<file path="config.mk">
export PLATFORM = asap7
export DESIGN_NAME = seg7_scan_driver
export DESIGN_NICKNAME = d
export VERILOG_FILES = /design/src/rtl/seg7_scan_driver.sv
export SDC_FILE = /design/constraint.sdc
export NUM_CORES = 1
export LEC_CHECK = 0
export ABC_AREA = 1
export BUFFER_PORTS_ARGS = -buffer_cell BUFx2_ASAP7_75t_R
export CORE_MARGIN = 0.75
export CORE_UTILIZATION = 50
export CORNER = BC
export CTS_CLUSTER_DIAMETER = 40
export DETAILED_ROUTE_END_ITERATION = 16
export GPL_TIMING_DRIVEN = 0
export PLACE_DENSITY = 0.74
export RECOVER_POWER = 100
export SETUP_SLACK_MARGIN = 40.0
export SLEW_MARGIN = 30
export SYNTH_ARGS = -nofsm -noshare
export SYNTH_HDL_FRONTEND = slang
export SYNTH_SLANG_ARGS = --single-unit
</file>
<file path="constraint.sdc">
# times in ps, capacitances in fF
create_clock -name clk_50M -period 310 [get_ports clk_50M]
set_clock_uncertainty 20 [all_clocks]
set_input_delay 15.5 -clock clk_50M [delete_from_list [all_inputs] [get_ports clk_50M]]
set_output_delay 15.5 -clock clk_50M [all_outputs]
set_load 10 [all_outputs]
</file>
<file path="src/rtl/seg7_scan_driver.sv">
// Scans eight hex digits onto common-anode 7-segment displays, with leading-zero blanking, guard time and rollover blink.
// Latency: anode/seg are registered from the scan counters (1 cycle); shadow->active transfer happens only at frame end.
// Backpressure: none; update/rollover strobes are accepted every cycle and scanning never stalls.
module seg7_scan_driver #(
  parameter int CLK_HZ       = 50000000,
  parameter int SCAN_HZ      = 1000,
  parameter int GUARD        = 16,
  parameter int BLINK_FRAMES = 250
) (
  input  logic        clk_50M,
  input  logic        reset,
  input  logic [31:0] digits_in,
  input  logic        update,
  input  logic        lz_en,
  input  logic        rollover,
  output logic [7:0]  anode,
  output logic [7:0]  seg,
  output logic        frame_done
);

  localparam int DIV = CLK_HZ / SCAN_HZ;
  localparam int PW  = (DIV > 1) ? $clog2(DIV) : 1;
  localparam int BW  = (BLINK_FRAMES > 0) ? $clog2(BLINK_FRAMES + 1) : 1;

  localparam logic [PW-1:0] PRE_LAST   = PW'(DIV - 1);
  localparam logic [PW-1:0] PRE_GUARD  = PW'(GUARD);
  localparam logic [BW-1:0] BLINK_LOAD = BW'(BLINK_FRAMES);

  logic [PW-1:0] r_pre;
  logic [2:0]    r_idx;
  logic [31:0]   r_shadow;
  logic [31:0]   r_active;
  logic [BW-1:0] r_blink;
  logic [7:0]    r_anode;
  logic [7:0]    r_seg;
  logic          r_frame_done;

  logic          w_slot_end;
  logic          w_frame_end;
  logic [3:0]    w_digit;
  logic [7:0]    w_upper_zero;
  logic          w_blanked;
  logic          w_anode_on;
  logic [7:0]    w_anode_next;
  logic [6:0]    w_hex;

  assign w_slot_end  = (r_pre == PRE_LAST);
  assign w_frame_end = w_slot_end && (r_idx == 3'd7);
  assign w_digit     = r_active[{r_idx, 2'b00} +: 4];

  // w_upper_zero[k] is set when digits k..7 of the displayed value are all zero
  assign w_upper_zero[7] = (r_active[31:28] == 4'd0);
  for (genvar k = 0; k < 7; k++) begin : g_zero_chain
    assign w_upper_zero[k] = w_upper_zero[k+1] && (r_active[4*k +: 4] == 4'd0);
  end

  // digit 0 is never blanked so an all-zero value still shows a single "0"
  assign w_blanked  = lz_en && (r_idx != 3'd0) && w_upper_zero[r_idx];
  assign w_anode_on = (r_pre >= PRE_GUARD) && (r_blink == '0) && !w_blanked;

  // one-hot active-low anode for the current slot, all off during guard/blink/blank
  always_comb begin
    w_anode_next = 8'hFF;
    if (w_anode_on) begin
      w_anode_next[r_idx] = 1'b0;
    end
  end

  // hex to active-low {g,f,e,d,c,b,a}
  always_comb begin
    w_hex = 7'h7F;
    case (w_digit)
      4'h0: w_hex = 7'h40;
      4'h1: w_hex = 7'h79;
      4'h2: w_hex = 7'h24;
      4'h3: w_hex = 7'h30;
      4'h4: w_hex = 7'h19;
      4'h5: w_hex = 7'h12;
      4'h6: w_hex = 7'h02;
      4'h7: w_hex = 7'h78;
      4'h8: w_hex = 7'h00;
      4'h9: w_hex = 7'h10;
      4'hA: w_hex = 7'h08;
      4'hB: w_hex = 7'h03;
      4'hC: w_hex = 7'h46;
      4'hD: w_hex = 7'h21;
      4'hE: w_hex = 7'h06;
      4'hF: w_hex = 7'h0E;
      default: w_hex = 7'h7F;
    endcase
  end

  // slot prescaler and digit index; both restart from zero on reset
  always_ff @(posedge clk_50M) begin
    if (reset) begin
      r_pre <= '0;
      r_idx <= 3'd0;
    end else if (w_slot_end) begin
      r_pre <= '0;
      r_idx <= r_idx + 3'd1;
    end else begin
      r_pre <= r_pre + PW'(1);
    end
  end

  // shadow captures on update; active only follows shadow at frame end so a frame is never torn
  always_ff @(posedge clk_50M) begin
    if (reset) begin
      r_shadow <= 32'd0;
      r_active <= 32'd0;
    end else begin
      if (update) begin
        r_shadow <= digits_in;
      end
      if (w_frame_end) begin
        r_active <= r_shadow;
      end
    end
  end

  // blink frame counter: rollover (re)loads and beats the frame-end decrement
  always_ff @(posedge clk_50M) begin
    if (reset) begin
      r_blink <= '0;
    end else if (rollover) begin
      r_blink <= BLINK_LOAD;
    end else if (w_frame_end && (r_blink != '0)) begin
      r_blink <= r_blink - BW'(1);
    end
  end

  // registered outputs
  always_ff @(posedge clk_50M) begin
    if (reset) begin
      r_anode      <= 8'hFF;
      r_seg        <= 8'hFF;
      r_frame_done <= 1'b0;
    end else begin
      r_anode      <= w_anode_next;
      r_seg        <= {1'b1, w_hex};
      r_frame_done <= w_frame_end;
    end
  end

  assign anode      = r_anode;
  assign seg        = r_seg;
  assign frame_done = r_frame_done;

endmodule
</file>
==> out/qor.csv, run 1 <==
stage;metric;value;unit
floorplan;num_rows;45;
logic_synthesis;syn_area;77.16;sq um
pwr;p_sw_share;25.02;%
pwr;p_total;0.9936;mW
clock_tree;cts_resized;0;
placed_design;port_buffers;52;
worst_setup_path;required;327;ps
clock_tree;cts_htree_levels;3;
clock_tree;postCtsSetupBuffers;0;
global_route;grt_pass1_vias;5403;
layout;final_cell_mix;BUFx2 (207), DFFHQNx1 (107), INVx1 (72);
layout;diodes;0;
layout;regArea;31.20;sq um
layout;mostFrequentLayoutCell;BUFx2;
logic_synthesis;yosysTopAreaCellShare;40.44;%
floorplan;start_util;51.35;%
drt;vias;5483;
sta;setup_viol_count_final;0;
hold_path;hold_class;primary input to flop;
drt;drt-m2-wl;588;microns
worst_setup_path;critPathArrivalTime;286;ps
pwr;power.internal;0.7450;mW
floorplan;io_pins;54;
clock_tree;cts_tree;done;
sta;setup_tns;0;ps
logic_synthesis;synth_simple_gate_area_share;26.15;%
pwr;sequentialPowerShare;54.8;%
pwr;peakVddDrop;3481;uV
global_route;grt_max_degree;18;
sta;drv_slew;0;
pwr;power.density;10460;nW/um^2
sta;slew_headroom;76.70;%
worst_setup_path;path_max_fanout;10;
flow_run;cap_violations;0;
run_status;status;complete, no violations;
sta;fin_ws;41.28;ps
sta;grt_setup_unrepaired;false;
logic_synthesis;seq_area_frac_synth;40.44;%
drt;dr.first_iter.drc_count;89;
logic_synthesis;syn-num-nets;606;
drt;dr.pass1.iters;4;
drt;ant_nets;0;
layout;syn2layout_area_growth;23.05;%
floorplan;die_x;13.92;microns
sta;fin_crit_sh;86.68;%
logic_synthesis;synth_compound_area_share;23.83;%
layout;fill_cells;748;
pwr;power_frac_clock;32.7;%
floorplan;fp.coreArea;150.2;sq um
logic_synthesis;netlist_instances;569;
logic_synthesis;synthArstFlopShare;0;%
logic_synthesis;ys_top_cells_by_area;DFFHQNx1 (40%), NAND2x1 (7.7%), OAI22x1 (6.0%);
floorplan;dieArea;193.8;sq um
logic_synthesis;synth-xor-area-share;0.6236;%
sta;fmax;3721;MHz
pwr;p_comb_share;12.4;%
placed_design;place.gp.congestion;0.5625;
global_route;grt_pass1_wl;2.412;mm
logic_synthesis;synth-seq-cells;107;
clock_tree;clk_latency;51;ps
placed_design;place.detailed.hpwl;996.4;microns
placed_design;pre_cts_slack;69.62;ps
logic_synthesis;yosys_warnings;1;
clock_tree;cts_hold_buf;136;
sta;worst_slew_pin_slew;74.57;ps
worst_setup_path;crit_path_start_kind;flop;
drt;wl_m3;718;microns
layout;post-route-util;63.19;%
layout;multiInputGateArea;38.64;sq um
sta;hold_viol;0;
worst_setup_path;worstSetupPathType;flop to flop;
logic_synthesis;synthAdderAreaFrac;0;%
layout;num-nets-final;805;
drt;wl;1.424;mm
global_route;grtUsageTotal;9.545;%
worst_setup_path;cp-end-kind;flop;
pwr;p_leak;58.92;nW
clock_tree;max-clock-path-buffers;2;
logic_synthesis;synth_comb_area_leader;simple AND/OR/NAND/NOR gates;
logic_synthesis;avgSynthCellArea;0.1356;sq um
clock_tree;cts_root_buf;BUFx4;
drt;drcViolationCount;0;
logic_synthesis;yosysTopAreaCell;DFFHQNx1;
clock_tree;cts_sinks;107;
logic_synthesis;synth.distinct_cells;34;
clock_tree;numCtsBuffers;9;
layout;drive_above_1_share;41.97;%
global_route;gr-total-overflow;0;
drt;via_per_inst;6.361;
clock_tree;path_clk_slew;22;ps
sta;period_minus_slack;268.7;ps
drt;m4_length;80;microns
pwr;switchingPower;0.2486;mW
drt;avgRoutedWirePerCell;1.652;microns
floorplan;dieHeight;13.92;microns
logic_synthesis;dominantRegCellSynth;DFFHQNx1;
-- metal layers --
layer / global-route usage (%) / vias up / part of all wire (%)
M7: 0 / - / 0
M6: 0 / 0 / 0
M5: 2.738 / 0 / 2.5
M4: 2.019 / 35 / 5.6
M3: 19.71 / 193 / 50
M2: 21.77 / 2981 / 41
M1: - / 2274 / -
-- critical path, cell delays in order (launching register included) --
cell	delay (ps)
DFFHQNx1	50
NOR2x2	14
AND2x2	19
NAND2x1	30
NOR3x1	28
AO21x1	21
BUFx2	22
BUFx2	31
OAI22x1	15
-- flip-flops by register name, indices dropped and copies added, names as in the netlist --
register and flops:
r_active 32, r_shadow 32, r_pre 16, anode 8, r_blink 8, seg 7
r_idx 3, frame_done 1
-- cells in the mapped netlist (2+ instances only) --
| master | count |
|---|---|
| AND3x1 | 23 |
| BUFx12f | 3 |
| XNOR2x2 | 2 |
| INVx3 | 2 |
| NOR2x2 | 15 |
| OR4x1 | 3 |
| NAND2x2 | 10 |
| NOR3x1 | 4 |
| AOI21x1 | 34 |
| OR2x2 | 6 |
| BUFx2 | 13 |
| AND4x1 | 5 |
| BUFx4f | 7 |
| BUFx6f | 2 |
| INVx2 | 5 |
| DFFHQNx1 | 107 |
| NAND3x1 | 12 |
| OAI22x1 | 32 |
| OA211x2 | 32 |
| AND2x4 | 3 |
| INVx1 | 71 |
| OA21x2 | 11 |
| AND2x2 | 11 |
| NAND2x1 | 68 |
| AOI22x1 | 2 |
| NOR2x1 | 36 |
| OAI21x1 | 32 |
| AO21x1 | 10 |
| BUFx3 | 3 |
-- final timing paths --
check | startpoint | depth (start not counted) | slack, ps | end
max | r_pre[0] | 8 | 41 | r_active[8]
min | reset | 5 | 4 | r_blink[7]
max reg2reg | r_pre[0] | 8 | 41 | r_active[8]
min reg2reg | r_shadow[22] | 1 | 16 | r_active[22]
-- power by group through the flow --
stage               Combinational, mW  Clock, mW  Sequential [mW]
floorplan                      0.0649          0            0.563
CTS                             0.122      0.327            0.545
finish                          0.123      0.325            0.545
global route                    0.129      0.344            0.546
detailed placement             0.0831          0            0.565
global placement               0.0818          0            0.565
-- metrics by stage --
step | hold WS [ps] | cell area [sq um] | instances
detailed placement | 15.48 | 83.57 | 711
global placement | 15.64 | 83.57 | 711
floorplan | -2.842 | 77.16 | 569
finish | 3.727 | 94.95 | 862
global route | 2.966 | 94.95 | 862
CTS | 2.112 | 95.67 | 862
-- area by class of cell --
cell class | count | share of cell area, %
multi-input combinational | 353 | 40.69
sequential | 107 | 32.86
timing repair buffer | 188 | 14.43
inverter | 79 | 3.824
buffer | 29 | 3.071
tap | 90 | 2.764
clock buffer | 12 | 1.751
clock inverter | 3 | 0.5528
tie | 1 | 0.04607
-- logic make-up (layout without fill, tap and decap cells) --
group / Yosys count / in the layout
buf+inv: 108 / 311
xor+xnor: 3 / 3
flops: 107 / 107
other cells: 1 / 1
compound gates: 153 / 153
simple gates: 197 / 197
Power figures use the tool's default switching activity.
==> run 2, diff against run 1 <==
--- a/config.mk
+++ b/config.mk
@@ -12,7 +12,6 @@
 export CORNER = BC
 export CTS_CLUSTER_DIAMETER = 40
 export DETAILED_ROUTE_END_ITERATION = 16
-export GPL_TIMING_DRIVEN = 0
 export PLACE_DENSITY = 0.74
 export RECOVER_POWER = 100
 export SETUP_SLACK_MARGIN = 40.0
==> run 2 against run 1 <==
Compared with the run above: register-to-register slack lost 11 ps; flip-flop and latch count is the same; wire length shrank 7.0%; critical path depth is the same; sequential power is essentially flat; final area shrank 1.5%; non-clock buffer count shrank 17; first-iteration DRC count grew 3.4%; global-route usage shrank 0.63 points; fmax shrank 4.0%; core utilization shrank 0.92 points; critical path type unchanged; highest routed layer unchanged.
==> out/qor.csv, run 2 (synthesis gave the netlist of run 1 again) <==
stage;metric;value;unit;change
floorplan;num_rows;45;;unchanged
clock_tree;numCtsBuffers;9;;unchanged
layout;stdcell_area;93.56;sq um;-1.5%
drt;dr.pass1.iters;4;;unchanged
placed_design;dpl_cell_area;81.41;sq um;-2.6%
pwr;p_total;1.005;mW;+1.1%
pwr;power.density;10740;nW/um^2;+2.6%
drt;drcViolationCount;0;;unchanged
sta;fmax;3571;MHz;-4.0%
sta;slew_headroom;59.58;%;-17 points
pwr;peakVddDrop;3214;uV;-7.7%
clock_tree;cts_root_buf;BUFx4;;
worst_setup_path;r2r_start;r_idx[0];;
placed_design;port_buffers;52;;unchanged
worst_setup_path;cp_top_family;buffers and inverters;;
run_status;status;complete, no violations;;
clock_tree;max-clock-path-buffers;2;;unchanged
floorplan;die_x;13.92;microns;unchanged
floorplan;fp.coreArea;150.2;sq um;unchanged
hold_path;hold_start;reset;;
pwr;p_leak;56.68;nW;-3.8%
sta;setup_tns;0;ps;unchanged
sta;fin_crit_sh;90.33;%;+3.6 points
floorplan;io_pins;54;;unchanged
layout;multiInputGateArea;38.64;sq um;unchanged
floorplan;dieHeight;13.92;microns;unchanged
layout;syn2layout_area_growth;21.26;%;
drt;wl;1.324;mm;-7.0%
placed_design;place.gp.congestion;0.5752;;+2.3%
global_route;gr-total-overflow;0;;unchanged
drt;via_per_inst;6.274;;-1.4%
layout;largest_registers;r_active x32, r_shadow x32, r_pre x16;;
placed_design;place_inst;692;;-2.7%
drt;dr.first_iter.drc_count;92;;+3.4%
placed_design;place.detailed.hpwl;919.8;microns;-7.7%
layout;num-nets-final;788;;-2.1%
worst_setup_path;setup.worst_path.start;r_idx[0];;
placed_design;pre_cts_slack;53.39;ps;-16.23 ps
hold_path;hold_class;primary input to flop;;
worst_setup_path;r2r_slack;30;ps;-11 ps
sta;period_minus_slack;280.0;ps;+11.31 ps
sta;drv_slew;0;;unchanged
global_route;grt_pass1_vias;5248;;-2.9%
layout;finalNonFillerCells;846;;-1.9%
worst_setup_path;critPathMaxStageDelay;43;ps;-7 ps
worst_setup_path;required;337;ps;+10 ps
global_route;grt_pass1_wl;2.276;mm;-5.6%
drt;vias;5308;;-3.2%
clock_tree;cts_tree;done;;
floorplan;start_util;51.35;%;unchanged
sta;fin_ws;29.98;ps;-11.31 ps
clock_tree;path_clk_slew;23;ps;about the same
layout;fill_cells;733;;-2.0%
sta;hold_viol;0;;unchanged
clock_tree;clk_latency;51;ps;about the same
worst_setup_path;crit_buf_inv;4;;+2
floorplan;dieArea;193.8;sq um;unchanged
layout;drive_above_1_share;40.87;%;-1.1 points
worst_setup_path;critPathSlowestCell;BUFx2;;
layout;final_cell_mix;BUFx2 (193), DFFHQNx1 (107), INVx1 (71), NAND2x1 (71), NOR2x1 (39);;
worst_setup_path;critPathArrivalTime;307;ps;+21 ps
worst_setup_path;cp-end-kind;flop;;
worst_setup_path;path_max_fanout;17;;+7
worst_setup_path;worstSetupPathType;flop to flop;;
worst_setup_path;worstPathCellList;BUFx2, INVx5, AND2x2, INVx2, NOR3x1, NAND2x2, BUFx6f, OAI22x1;;
layout;regArea;31.20;sq um;unchanged
global_route;grtUsageTotal;8.914;%;-0.63 points
worst_setup_path;crit_path_start_kind;flop;;
clock_tree;cts_htree_levels;3;;unchanged
layout;diodes;0;;unchanged
clock_tree;cts_sinks;107;;unchanged
drt;avgRoutedWirePerCell;1.565;microns;-5.3%
global_route;grt_max_degree;65;;+47
drt;ant_nets;0;;unchanged
layout;mostFrequentLayoutCell;BUFx2;;
sta;grt_setup_unrepaired;false;;
sta;setup_viol_count_final;0;;unchanged
sta;worst_slew_pin_slew;129.3;ps;+54.76 ps
flow_run;cap_violations;0;;unchanged
==> run 2: cell count changes in the layout (fill, tap and decap cells not counted), moves of 2 or more <==
cell and delta:
BUFx12f -2, BUFx2 -14, BUFx3 +3, BUFx4f -4
==> run 2: metal layers <==
layer	wire (microns)	GRT usage, %	up-vias
M7	0	0	-
M6	0	0	0
M5	34	2.868	0
M4	84	1.998	38
M3	671	18.19	188
M2	533	20.22	2841
M1	-	-	2241
==> run 2: through the flow <==
stage / utilization [%] / hold WS [ps]
after floorplan: - / -2.842
after global placement: 54.19 / 15.81
after detailed placement: 54.19 / 15.61
after CTS: 62.58 / 7.272
after global routing: 62.27 / 7.510
final: 62.27 / 8.773
==> run 2: final cells by class <==
type,instances,area share [%]
tie,1,0.04675
clock inverter,4,0.9038
timing repair buffer,200,15.88
clock buffer,12,1.823
tap,90,2.805
sequential,107,33.35
multi-input combinational,353,41.30
inverter,79,3.896
==> run 2: path summary, 6_finish.rpt <==
check | end | cells past startpoint
setup reg to reg | r_active[25] | 8
hold / removal | r_idx[1] | 6
setup / recovery | r_active[25] | 8
hold reg to reg | r_active[28] | 1
==> run 2: worst min-delay path: stages <==
cell and delay (ps):
BUFx2 10, BUFx2 11, BUFx2 11, BUFx2 14, INVx1 13, AND3x1 16
==> run 2: power breakdown <==
group | internal, mW | switching (mW)
Sequential | 0.530 | 0.0147
Clock | 0.154 | 0.186
Combinational | 0.0664 | 0.0536
==> run 2: repair_timing <==
action / in CTS / in global routing
gates resized for setup: 0 / 0
hold endpoints to repair: 45 / 0
setup buffers: 0 / 0
hold buffers: 138 / 0
